===== src/rtl/dram_arbiter_pkg.sv =====
// rtl/dram_arbiter_pkg.sv - shared memory bus types, arbiter enums and defaults
package dram_arbiter_pkg;

  localparam int ARB_TIMEOUT_DEFAULT = 1024;
  localparam int ARB_CNT_W_DEFAULT   = 10;

  typedef struct packed {
    logic        mem_valid;
    logic        mem_instr;
    logic [1:0]  mem_mode;
    logic [3:0]  mem_wstrb;
    logic [31:0] mem_addr;
    logic [31:0] mem_wdata;
  } mem_in_type;

  typedef struct packed {
    logic        mem_ready;
    logic        mem_error;
    logic [31:0] mem_rdata;
  } mem_out_type;

  typedef enum logic [1:0] {IDLE, ISSUE, WAIT} arb_state_t;
  typedef enum logic {IMEM, DMEM} arb_req_t;

  function automatic arb_req_t other_req(input arb_req_t r);
    return (r == IMEM) ? DMEM : IMEM;
  endfunction

endpackage


===== src/rtl/dram_arbiter_slot.sv =====
// rtl/dram_arbiter_slot.sv - one pending-request holding slot per requester
module dram_arbiter_slot
  import dram_arbiter_pkg::*;
(
  input  logic       clock,
  input  logic       reset,
  input  mem_in_type req_in,
  input  logic       clr,
  output logic       pend,
  output mem_in_type req
);

  // capture when free or freed this cycle (a new request beats the clear); else honour clear
  always_ff @(posedge clock or negedge reset) begin
    if (!reset) begin
      pend <= 1'b0;
      req  <= '0;
    end else if (req_in.mem_valid && (!pend || clr)) begin
      pend <= 1'b1;
      req  <= req_in;
    end else if (clr) begin
      pend <= 1'b0;
    end
  end

endmodule


===== src/rtl/dram_arbiter.sv =====
// rtl/dram_arbiter.sv - round-robin sharing of the DRAM port between fetch and data
module dram_arbiter
  import dram_arbiter_pkg::*;
#(
  parameter int TIMEOUT = ARB_TIMEOUT_DEFAULT,
  parameter int CNT_W   = ARB_CNT_W_DEFAULT
) (
  input  logic        clock,
  input  logic        reset,
  input  mem_in_type  imem_in,
  output mem_out_type imem_out,
  input  mem_in_type  dmem_in,
  output mem_out_type dmem_out,
  output mem_in_type  dram_in,
  input  mem_out_type dram_out
);

  localparam logic [CNT_W-1:0] CNT_LAST = CNT_W'(TIMEOUT - 1);
  localparam bit               TMO_EN   = (TIMEOUT != 0);

  arb_state_t       state, state_next;
  arb_req_t         grant, last_grant, pick;
  logic [CNT_W-1:0] cnt;
  logic             pend_i, pend_d, clr_i, clr_d, load, done;
  mem_in_type       slot_i, slot_d;
  mem_out_type      rsp;

  dram_arbiter_slot u_slot_i (
    .clock  (clock),
    .reset  (reset),
    .req_in (imem_in),
    .clr    (clr_i),
    .pend   (pend_i),
    .req    (slot_i)
  );

  dram_arbiter_slot u_slot_d (
    .clock  (clock),
    .reset  (reset),
    .req_in (dmem_in),
    .clr    (clr_d),
    .pend   (pend_d),
    .req    (slot_d)
  );

  assign clr_i = done && (grant == IMEM);
  assign clr_d = done && (grant == DMEM);

  // round-robin pick: on a tie the requester not served last goes next
  always_comb begin
    if (pend_i && pend_d) pick = other_req(last_grant);
    else if (pend_i)      pick = IMEM;
    else                  pick = DMEM;
  end

  // FSM state register
  always_ff @(posedge clock or negedge reset) begin
    if (!reset) state <= IDLE;
    else        state <= state_next;
  end

  // FSM next state plus the response word handed to the granted requester
  always_comb begin
    state_next = state;
    load       = 1'b0;
    done       = 1'b0;
    rsp        = '0;
    case (state)
      IDLE: begin
        if (pend_i || pend_d) begin
          load       = 1'b1;
          state_next = ISSUE;
        end
      end
      ISSUE: state_next = WAIT;
      WAIT: begin
        if (dram_out.mem_ready) begin
          done           = 1'b1;
          rsp.mem_ready  = 1'b1;
          rsp.mem_error  = dram_out.mem_error;
          rsp.mem_rdata  = dram_out.mem_rdata;
          state_next     = IDLE;
        end else if (TMO_EN && (cnt == CNT_LAST)) begin
          done           = 1'b1;
          rsp.mem_ready  = 1'b1;
          rsp.mem_error  = 1'b1;
          state_next     = IDLE;
        end
      end
      default: state_next = IDLE;
    endcase
  end

  // downstream request register, grant bookkeeping, timeout counter and response outputs
  always_ff @(posedge clock or negedge reset) begin
    if (!reset) begin
      grant      <= IMEM;
      last_grant <= DMEM;
      cnt        <= '0;
      dram_in    <= '0;
      imem_out   <= '0;
      dmem_out   <= '0;
    end else begin
      imem_out <= (grant == IMEM) ? rsp : '0;
      dmem_out <= (grant == DMEM) ? rsp : '0;
      if (load) begin
        grant             <= pick;
        dram_in           <= (pick == IMEM) ? slot_i : slot_d;
        dram_in.mem_valid <= 1'b1;
        dram_in.mem_instr <= (pick == IMEM);
      end
      if (state == ISSUE) begin
        dram_in.mem_valid <= 1'b0;
        cnt               <= '0;
      end else if (state == WAIT) begin
        if (done) last_grant <= grant;
        else      cnt        <= cnt + CNT_W'(1);
      end
    end
  end

endmodule


===== config.mk =====
export PLATFORM = ihp-sg13g2
export DESIGN_NAME = dram_arbiter
export DESIGN_NICKNAME = d
export VERILOG_FILES = /design/src/rtl/dram_arbiter_pkg.sv /design/src/rtl/dram_arbiter_slot.sv /design/src/rtl/dram_arbiter.sv
export SDC_FILE = /design/constraint.sdc
export NUM_CORES = 1
export LEC_CHECK = 0
export BUFFER_PORTS_ARGS = -buffer_cell sg13g2_buf_1
export CAP_MARGIN = 40
export CORE_ASPECT_RATIO = 1.4
export CORE_MARGIN = 20
export CORE_UTILIZATION = 49
export CTS_BUF_LIST = sg13g2_buf_8
export DETAILED_ROUTE_END_ITERATION = 7
export PLACE_DENSITY_LB_ADDON = 0.08
export SYNTH_ARGS = -nofsm -noshare
export SYNTH_HDL_FRONTEND = slang
export SYNTH_HIERARCHICAL = 1
export SYNTH_SLANG_ARGS = --single-unit
export TNS_END_PERCENT = 10

===== constraint.sdc =====
create_clock -name clock -period 1.35 [get_ports clock]
set_clock_uncertainty 0.05 [all_clocks]
set_input_delay 0.3375 -clock clock [delete_from_list [all_inputs] [get_ports clock]]
set_output_delay 0.3375 -clock clock [all_outputs]
set_load 0.01 [all_outputs]

==> summary.txt, run 1 <==
Placed design
  • Port Buffers: 317
  • Area after DPL: 25000 um^2
  • GP Congestion: around 0.6
  • DP HPWL: between 30000 and 40000 um

Critical path
  • CP Class: reg -> reg
  • Crit path launch type: register
  • Crit path max fanout: 6
  • Critical path's most frequent cell: buf_16
  • CP Depth: 11
  • CP bufs+invs: 4
  • Worst path slowest cell: dfrbpq_2
  • R2r endpoint: u_slot_d/req[65]
  • Worst EP required: 1.46 ns
  • WP data arrival: around 1.7 ns
  • Reg-to-Reg Start: cnt[1]
  • R2r setup slk: -0.21 ns
  • Worst R2R Path Depth: 11
  • Family with the most delay on the worst path: simple AND/OR/NAND/NOR gates
  • CP cell instances: nand3_1, nor4_2, o21ai_1, nor2_2, buf_1, nand2b_2, nand2_2, buf_8, buf_16, buf_16, mux2_2
  • Type of element capturing the critical path: register
  • Slowest stage delay, CP: 0.19 ns

Timing
  • Fin Hold WS: approximately 0.16 ns
  • RSZ-0062 raised after global routing: yes
  • F_max: 640 MHz
  • Max-fanout violation count: 0
  • Worst-Margin Slew: 0.231 ns
  • Slew HR: roughly 91%
  • Slack of the critical path: -0.211 ns
  • Final slew viol count: 0
  • Final Cycle Share: 116%
  • Setup Viol. Count Final: approximately 140
  • Final-report hold violation count: 0
  • Tmin final: 1.56 ns

Route
  • DR WL/cell: ~31 um
  • # DRC: 0
  • Vias per std cell: around 5.6
  • Uppermost layer routed: Metal4
  • Pre-antenna DRT Iters: 4
  • ANT nets after route: 0
  • Detailed-route via count: 7932
  • WL Metal4: 438 um
  • Metal3 routed WL: between 20000 and 25000 um
  • Iteration-0 DRC Markers: around 310
  • Detailed Route WL: approximately 44000 um
  • WL Metal2: 22800 um

Run status
  • Failing checks: setup timing
  • Outcome: finished with violations

Cells and area
  • Area Growth Syn to Fin: 23.0%
  • Fillers: 2153
  • Final layout net count: 1602
  • Inserted Diodes: 0
  • Multi-input gate area: 6200 um^2
  • Register Area: between 10000 and 15000 um^2
  • Post-route design area: 26900 um^2
  • Proportion of layout cells with a drive suffix above 1: 12.3%
  • Core Util, Final: about three fifths

Power
  • Leakage: 1250 nW
  • Peak supply drop: 25400 uV
  • PwrDens: about 1100 nW/um^2

Logic synthesis
  • Post-Syn Area: 21900 um^2
  • Syn Nets: 1106
  • Post-Syn Instances: between 900 and 1000
  • Yosys warnings: 5
  • Syn Area/Cell: 23.6 um^2

Clock network
  • Worst skew pair latency: 0.29 ns
  • CTS H-Tree Depth: 3
  • TritonCTS clock tree: built
  • TritonCTS Buffers: 46
  • Maximum buffer depth of the clock tree: 3
  • CTS Hold Bufs: 0
  • Root Buffer: buf_8
  • Clk slew on worst S/H paths: 0.03 ns
  • Clk sink count: 296

Global route
  • Overall routing resource usage: 8.98%
  • Vias in the first global route: 8533
  • Largest net degree at the start of global routing: 9
  • Grt ovf: 0
  • First-pass GRT wire length: around 65000 um
  • Initial antenna violation count: 0

Die
  • Die Ht: just under 300 um
  • Initial Utilization: 50.0%
  • # Taps: 0
  • Core area: 43800 um^2
  • Row count: 65
  • Die Width: 219 um
  • Num ports: 320
  • Die area: roughly 63000 um^2

Hold path
  • Worst Hold Path Cells: 2
  • HP Class: in -> reg
  • HP Start: dram_out[17]
  • Min-Delay Endpoint: dmem_out[17]

Run
  • Max-cap violations: 0
[how the worst max path moves through the flow]
| stage | startpoint | endpoint | slack [ns] |
|---|---|---|---|
| 2_1_floorplan | cnt[0] | u_slot_i/req[10] | -0.10 |
| 3_3_place_gp | cnt[2] | u_slot_d/req[33] | -0.23 |
| 3_5_place_dp | cnt[2] | u_slot_d/req[30] | -0.24 |
| 4_1_cts | cnt[2] | u_slot_d/req[19] | -0.12 |
| 5_1_grt | cnt[1] | u_slot_d/req[16] | -0.29 |
| 6_report | cnt[1] | u_slot_d/req[65] | -0.21 |
[flip-flops by register name (all words and copies together), names as in the netlist]
signal         cells
u_slot_i/req      70
dmem_out          34
imem_out          34
grant              1
u_slot_i/pend      1
last_grant         1
u_slot_d/pend      1
cnt               10
dram_in           72
u_slot_d/req      70
state              2
[area by class of cell]
class	count	area share [%]
clock buffers	49	4.29
inverters	7	0.169
multi-input cells	562	23.0
flip-flops and latches	296	53.9
repair buffers	509	18.6
[power by group]
part / switching [mW] / total [mW] / internal (mW)
combinational: 3.08 / 6.55 / 3.47
clock: 2.07 / 4.74 / 2.67
sequential: 1.09 / 17.6 / 16.5
total: 6.25 / 28.9 / 22.7
[what timing repair did]
item | in CTS | in global routing
endpoints found under the setup margin | 140 | 195
pin swaps | 5 | 4
setup buffers | 15 | 2
gates resized for setup | 31 | 30
[cell usage in the layout, fill, tap and decap left out, types with 3 or more instances in the layout]
master,instances
a21o_1,3
a21oi_1,4
and2_1,70
buf_1,401
buf_16,13
buf_2,41
buf_4,15
buf_8,88
dfrbpq_1,294
inv_1,5
mux2_1,138
mux2_2,5
nand2_1,150
nand2b_1,4
nand3_1,144
nand4_1,3
nor2_1,8
nor3_1,3
o21ai_1,9
[per-stage QoR]
step / cells / setup slack (ns) / setup TNS (ns) / total power, mW
2_1_floorplan: 926 / -0.101 / -13.84 / 21.5
3_5_place_dp: 1359 / -0.236 / -24.90 / 24.1
5_1_grt: 1423 / -0.285 / -35.08 / 30.3
4_1_cts: 1423 / -0.117 / -13.18 / 29.0
6_report: 1423 / -0.211 / -25.06 / 28.9
3_3_place_gp: 1359 / -0.229 / -23.37 / 23.9
[layer usage]
layer,track usage [%],vias to the layer above
Metal3,14.8,66
Metal2,21.7,3483
Metal4,0.0895,0
Metal1,-,4383
Metal5,0,-
Power figures use the tool's default switching activity.
==> inputs of run 2 (changes only) <==
- SETUP_SLACK_MARGIN: unset -> 0.5
==> summary.txt, run 2 (synthesis gave the netlist of run 1 again) <==
Clock network
  • Clk sink count: 296 (unchanged)
  • Worst skew pair latency: 0.28 ns (was 0.29 ns)
  • Clk slew on worst S/H paths: 0.03 ns (about the same)
  • Root Buffer: buf_8 (unchanged)
  • CTS Hold Bufs: 0 (unchanged)
  • TritonCTS clock tree: built (unchanged)
  • CTS H-Tree Depth: 3 (unchanged)
  • TritonCTS Buffers: 46 (unchanged)
  • Maximum buffer depth of the clock tree: 3 (unchanged)

Route
  • Detailed-route via count: 8009 (was 7932)
  • Pre-antenna DRT Iters: 4 (unchanged)
  • Iteration-0 DRC Markers: 353 (was 307)
  • # DRC: 0 (unchanged)
  • Detailed Route WL: 44800 um (was 43600 um)
  • WL Metal2: 23800 um (was 22800 um)
  • WL Metal4: 382 um (was 438 um)
  • Metal3 routed WL: 20600 um (was 20300 um)
  • DR WL/cell: 31.4 um (was 30.6 um)
  • ANT nets after route: 0 (unchanged)
  • Vias per std cell: 5.60 (was 5.57)

Placed design
  • Pre-CTS WS: -0.236 ns (unchanged)
  • GP Congestion: 0.594 (unchanged)
  • DP HPWL: 35300 um (unchanged)
  • Port Buffers: 317 (unchanged)

Cells and area
  • Max reg flops: 72 (unchanged)
  • Proportion of layout cells with a drive suffix above 1: 28.1% (was 12.3%)
  • Largest Register: dram_in (unchanged)
  • Most frequent cells in the layout: buf_1 (244), dfrbpq_1 (241), nand2_1 (150) (was buf_1 (401), dfrbpq_1 (294), nand2_1 (150))
  • Core Util, Final: 65.4% (was 61.5%)
  • Inserted Diodes: 0 (unchanged)
  • Area Growth Syn to Fin: 30.7% (was 23.0%)
  • Top flop regs: dram_in x72, u_slot_d/req x70, u_slot_i/req x70 (unchanged)
  • Final layout net count: 1608 (was 1602)
  • Fillers: 1990 (was 2153)
  • Commonest non-fill, non-tap cell in the layout: buf_1 (unchanged)

Power
  • PwrDens: 1080 nW/um^2 (was 1070 nW/um^2)
  • Leakage: 1210 nW (was 1250 nW)
  • Pwr Total: 30.8 mW (was 28.9 mW)
  • Peak supply drop: 27000 uV (was 25400 uV)

Die
  • Die Width: 219 um (unchanged)
  • Num ports: 320 (unchanged)
  • Initial Utilization: 50.0% (unchanged)
  • Die area: 63400 um^2 (unchanged)
  • Die Ht: 290 um (unchanged)
  • Row count: 65 (unchanged)
  • # Taps: 0 (unchanged)
  • Core area: 43800 um^2 (unchanged)

Timing
  • Final slew viol count: 0 (unchanged)
  • Final Cycle Share: 120% (was 116%)
  • Slack of the critical path: -0.275 ns (was -0.211 ns)
  • Worst-Margin Slew: 0.231 ns (about the same)
  • F_max: 615 MHz (was 640 MHz)
  • Final-report hold violation count: 0 (unchanged)
  • RSZ-0062 raised after global routing: yes (unchanged)
  • Slew HR: 90.8% (about the same)
  • Fin Setup TNS: -28.82 ns (was -25.06 ns)
  • Setup Viol. Count Final: 141 (unchanged)
  • Fin Hold WS: 0.162 ns (was 0.159 ns)
  • Max-fanout violation count: 0 (unchanged)
  • Tmin final: 1.63 ns (was 1.56 ns)

Hold path
  • HP Class: in -> reg (unchanged)

Global route
  • Overall routing resource usage: 9.16% (was 8.98%)
  • Grt ovf: 0 (unchanged)
  • First-pass GRT wire length: 65900 um (was 64600 um)
  • Initial antenna violation count: 0 (unchanged)
  • Largest net degree at the start of global routing: 9 (unchanged)
  • Vias in the first global route: 8668 (was 8533)

Run status
  • Outcome: finished with violations (unchanged)
  • Failing checks: setup timing (unchanged)

Critical path
  • Crit path launch type: register (unchanged)
  • WP data arrival: 1.75 ns (was 1.68 ns)
  • CP Class: reg -> reg (unchanged)
  • Worst EP required: 1.47 ns (was 1.46 ns)
  • Crit path max fanout: 3 (was 6)
  • Type of element capturing the critical path: register (unchanged)

Run
  • Max-cap violations: 0 (unchanged)
run 2: worst max-delay path, stage by stage, from the launching register on:
cell,delay (ns)
dfrbpq_2,0.19
nand3_1,0.13
nor4_2,0.19
o21ai_1,0.15
nor2_2,0.10
buf_1,0.09
buf_2,0.08
buf_2,0.07
buf_1,0.06
buf_1,0.07
buf_2,0.07
buf_2,0.07
buf_2,0.07
buf_2,0.07
buf_1,0.06
run 2: power breakdown:
part           switching (mW)  total [mW]  internal, mW
clock network            2.06        4.73          2.67
logic                    3.21        8.15          4.94
registers                1.27        17.9          16.7
run 2: metrics by stage:
step	instance area, um^2	cells
CTS	27900	1423
finish	28600	1429
floorplan	21900	926
global route	28600	1429
detailed placement	25000	1359
global placement	25000	1359
run 2: path summary, 6_finish.rpt:
path | start | end | slack, ns | depth (start not counted)
worst max-delay path | cnt[1] | dmem_out[33] | -0.28 | 14
worst min-delay path | dram_out[13] | dmem_out[13] | 0.16 | 2
worst max register to register | cnt[1] | dmem_out[33] | -0.28 | 14
worst min register to register | dram_in[43] | dram_in[43] | 0.25 | 2
max in group asynchronous | reset | u_slot_i/req[11] | 0.51 | 4
min in group asynchronous | reset | u_slot_i/req[17] | 0.48 | 3
run 2: final cells by class:
class / instances / area, um^2 / area share (%)
Clock buffer: 49 / 1160 / 4.04
Timing Repair Buffer: 515 / 6540 / 22.9
Multi-Input combinational cell: 562 / 6250 / 21.9
Sequential cell: 296 / 14600 / 51.0
Inverter: 7 / 52.6 / 0.184
run 2: what timing repair did:
action / 4_1_cts / 5_1_grt
cloned: 0 / 0
setup buffers: 15 / 6
resized for setup: 310 / 70
pin swaps: 17 / 28
setup endpoints to repair: 450 / 459
run 2: routing by layer:
layer	track usage, %	vias up	share of wire [%]
Metal1	-	4384	-
Metal5	0	-	0.029
Metal2	22.2	3568	53
Metal3	15.1	54	46
Metal4	0.0964	3	0.85
==> inputs of run 3 (changes only) <==
--- a/config.mk
+++ b/config.mk
@@ -8,5 +8,5 @@
 export BUFFER_PORTS_ARGS = -buffer_cell sg13g2_buf_1
 export CAP_MARGIN = 40
-export CORE_ASPECT_RATIO = 1.4
+export CORE_ASPECT_RATIO = 0.6
 export CORE_MARGIN = 20
 export CORE_UTILIZATION = 49
@@ -15,4 +15,5 @@
 export PLACE_DENSITY_LB_ADDON = 0.08
 export SETUP_SLACK_MARGIN = 0.5
+export SKIP_CTS_REPAIR_TIMING = 1
 export SYNTH_ARGS = -nofsm -noshare
 export SYNTH_HDL_FRONTEND = slang
--- a/constraint.sdc
+++ b/constraint.sdc
@@ -3,3 +3,3 @@
 set_input_delay 0.3375 -clock clock [delete_from_list [all_inputs] [get_ports clock]]
 set_output_delay 0.3375 -clock clock [all_outputs]
-set_load 0.01 [all_outputs]
+set_load 0.05 [all_outputs]
==> summary.txt, run 3 (synthesis gave the netlist of run 1 again) <==
Run status
  • Outcome: finished with violations (unchanged)
  • Failing checks: setup timing (unchanged)

Placed design
  • GP Congestion: 0.575 (was 0.594)
  • Area after DPL: 25200 um^2 (was 25000 um^2)
  • Port Buffers: 317 (unchanged)
  • DP HPWL: 36800 um (was 35300 um)

Timing
  • Final Cycle Share: 112% (was 120%)
  • Slew HR: 90.2% (was 90.8%)
  • Fin Setup TNS: -16.57 ns (was -28.82 ns)
  • RSZ-0062 raised after global routing: yes (unchanged)
  • F_max: 664 MHz (was 615 MHz)
  • Worst-Margin Slew: 0.247 ns (was 0.231 ns)
  • Final slew viol count: 0 (unchanged)
  • Slack of the critical path: -0.156 ns (was -0.275 ns)
  • Setup Viol. Count Final: 141 (unchanged)
  • Max-fanout violation count: 0 (unchanged)
  • Final-report hold violation count: 0 (unchanged)
  • Tmin final: 1.51 ns (was 1.63 ns)

Global route
  • First-pass GRT wire length: 67400 um (was 65900 um)
  • Initial antenna violation count: 0 (unchanged)
  • Largest net degree at the start of global routing: 9 (unchanged)
  • Vias in the first global route: 9155 (was 8668)
  • Overall routing resource usage: 9.18% (was 9.16%)
  • Grt ovf: 0 (unchanged)

Cells and area
  • Fillers: 1889 (was 1990)
  • Final layout net count: 1621 (was 1608)
  • Inserted Diodes: 0 (unchanged)
  • Largest Register: dram_in (unchanged)
  • Proportion of layout cells with a drive suffix above 1: 28.3% (was 28.1%)
  • Area Growth Syn to Fin: 35.5% (was 30.7%)
  • Max reg flops: 72 (unchanged)
  • Top flop regs: dram_in x72, u_slot_d/req x70, u_slot_i/req x70 (unchanged)
  • Post-route design area: 29700 um^2 (was 28600 um^2)
  • Most frequent cells in the layout: buf_1 (292), buf_8 (211), dfrbpq_1 (203) (was buf_1 (244), dfrbpq_1 (241), nand2_1 (150))
  • Commonest non-fill, non-tap cell in the layout: buf_1 (unchanged)

Route
  • Detailed Route WL: 46800 um (was 44800 um)
  • # DRC: 0 (unchanged)
  • Vias per std cell: 5.75 (was 5.60)
  • WL Metal2: 25600 um (was 23800 um)
  • WL Metal4: 237 um (was 382 um)
  • ANT nets after route: 0 (unchanged)
  • Pre-antenna DRT Iters: 4 (unchanged)
  • DR WL/cell: 32.5 um (was 31.4 um)
  • Metal3 routed WL: 21000 um (was 20600 um)
  • Iteration-0 DRC Markers: 352 (was 353)
  • Detailed-route via count: 8296 (was 8009)

Clock network
  • CTS H-Tree Depth: 3 (unchanged)
  • TritonCTS clock tree: built (unchanged)
  • Maximum buffer depth of the clock tree: 3 (unchanged)
  • Clk sink count: 296 (unchanged)
  • TritonCTS Buffers: 46 (unchanged)
  • Clk slew on worst S/H paths: 0.03 ns (about the same)
  • Worst skew pair latency: 0.29 ns (was 0.28 ns)
  • Root Buffer: buf_8 (unchanged)

Die
  • # Taps: 0 (unchanged)
  • Row count: 42 (was 65)
  • Die area: 63700 um^2 (was 63400 um^2)
  • Die Ht: 204 um (was 290 um)
  • Die Width: 313 um (was 219 um)
  • Num ports: 320 (unchanged)
  • Initial Utilization: 50.6% (was 50.0%)
  • Core area: 43300 um^2 (was 43800 um^2)

Power
  • Psw: 8.43 mW (was 6.54 mW)
  • Leakage: 1150 nW (was 1210 nW)
  • Clock network fraction of total power: 14.1% (was 15.4%)
  • Sw frac: 24.9% (was 21.2%)
  • Peak supply drop: 20500 uV (was 27000 uV)
  • Flop pwr share: 53.5% (was 58.2%)
  • PwrDens: 1140 nW/um^2 (was 1080 nW/um^2)
  • Combinational Power Share: 32.4% (was 26.5%)
  • P_int: 25.4 mW (was 24.3 mW)

Hold path
  • HP Class: in -> reg (unchanged)

Critical path
  • Crit path launch type: register (unchanged)
  • WP data arrival: 1.63 ns (was 1.75 ns)
  • Worst EP required: 1.47 ns (about the same)
  • CP Class: reg -> reg (unchanged)
  • Type of element capturing the critical path: register (unchanged)
  • Crit path max fanout: 5 (was 3)

Run
  • Max-cap violations: 0 (unchanged)
==> run 3: changes by cell type in the layout (fill, tap and decap cells not counted), moves of 9 or more <==
cell | before | now
dfrbpq_2 | 55 | 93
nand2_2 | 2 | 11
buf_4 | 18 | 28
buf_2 | 132 | 25
buf_8 | 149 | 211
nand2_1 | 150 | 141
buf_1 | 244 | 292
dfrbpq_1 | 241 | 203
==> run 3: final timing paths <==
kind | from | endpoint | slack [ns] | cells past startpoint
max | cnt[7] | u_slot_d/req[64] | -0.16 | 11
min | dram_out[14] | imem_out[14] | 0.15 | 2
max reg2reg | cnt[7] | u_slot_d/req[64] | -0.16 | 11
min reg2reg | u_slot_i/req[7] | dram_in[7] | 0.26 | 2
max in group asynchronous | reset | dram_in[30] | 0.51 | 5
min in group asynchronous | reset | dmem_out[30] | 0.34 | 2
==> run 3: metrics by stage <==
stage | hold WS (ns) | cells | total power, mW | util [%] | setup slack, ns
final | 0.152 | 1442 | 33.8 | 68.5 | -0.156
after CTS | 0.121 | 1430 | 30.4 | 60.9 | -0.238
after global routing | 0.111 | 1442 | 35.2 | 68.5 | -0.269
after global placement | 0.237 | 1380 | 25.5 | 58.2 | -0.232
after floorplan | 0.219 | 926 | 23.1 | - | -0.101
after detailed placement | 0.244 | 1381 | 25.6 | 58.2 | -0.218
==> run 3: power by group through the flow <==
stage / combinational (mW) / clock [mW] / sequential (mW)
4_1_cts: 7.85 / 4.84 / 17.7
3_5_place_dp: 7.84 / 0 / 17.8
6_report: 10.9 / 4.77 / 18.1
2_1_floorplan: 3.89 / 0 / 19.2
5_1_grt: 11.6 / 5.15 / 18.4
3_3_place_gp: 7.73 / 0 / 17.8
==> run 3: layer usage <==
layer / GRT usage (%) / up-vias / share of wire [%]
Metal4: 0 / 0 / 0.51
Metal1: - / 4444 / -
Metal3: 15.6 / 39 / 45
Metal2: 21.7 / 3813 / 55
Metal5: 0 / - / 0
==> run 3: final cells by class <==
| cell class | count | area [um^2] | share of cell area, % |
|---|---|---|---|
| sequential | 296 | 14700 | 49.5 |
| clock buffer | 49 | 1160 | 3.90 |
| multi-input combinational | 562 | 6260 | 21.1 |
| timing repair buffer | 528 | 7530 | 25.4 |
| inverter | 7 | 52.6 | 0.177 |
==> run 3: worst max-delay path, stage by stage, from the launching register on <==
cell	delay, ns
dfrbpq_1	0.19
nand3_1	0.13
nor4_2	0.18
o21ai_1	0.11
buf_2	0.10
nor2_2	0.05
nand2b_2	0.10
nand2_2	0.08
buf_8	0.11
buf_16	0.08
buf_8	0.08
mux2_2	0.14
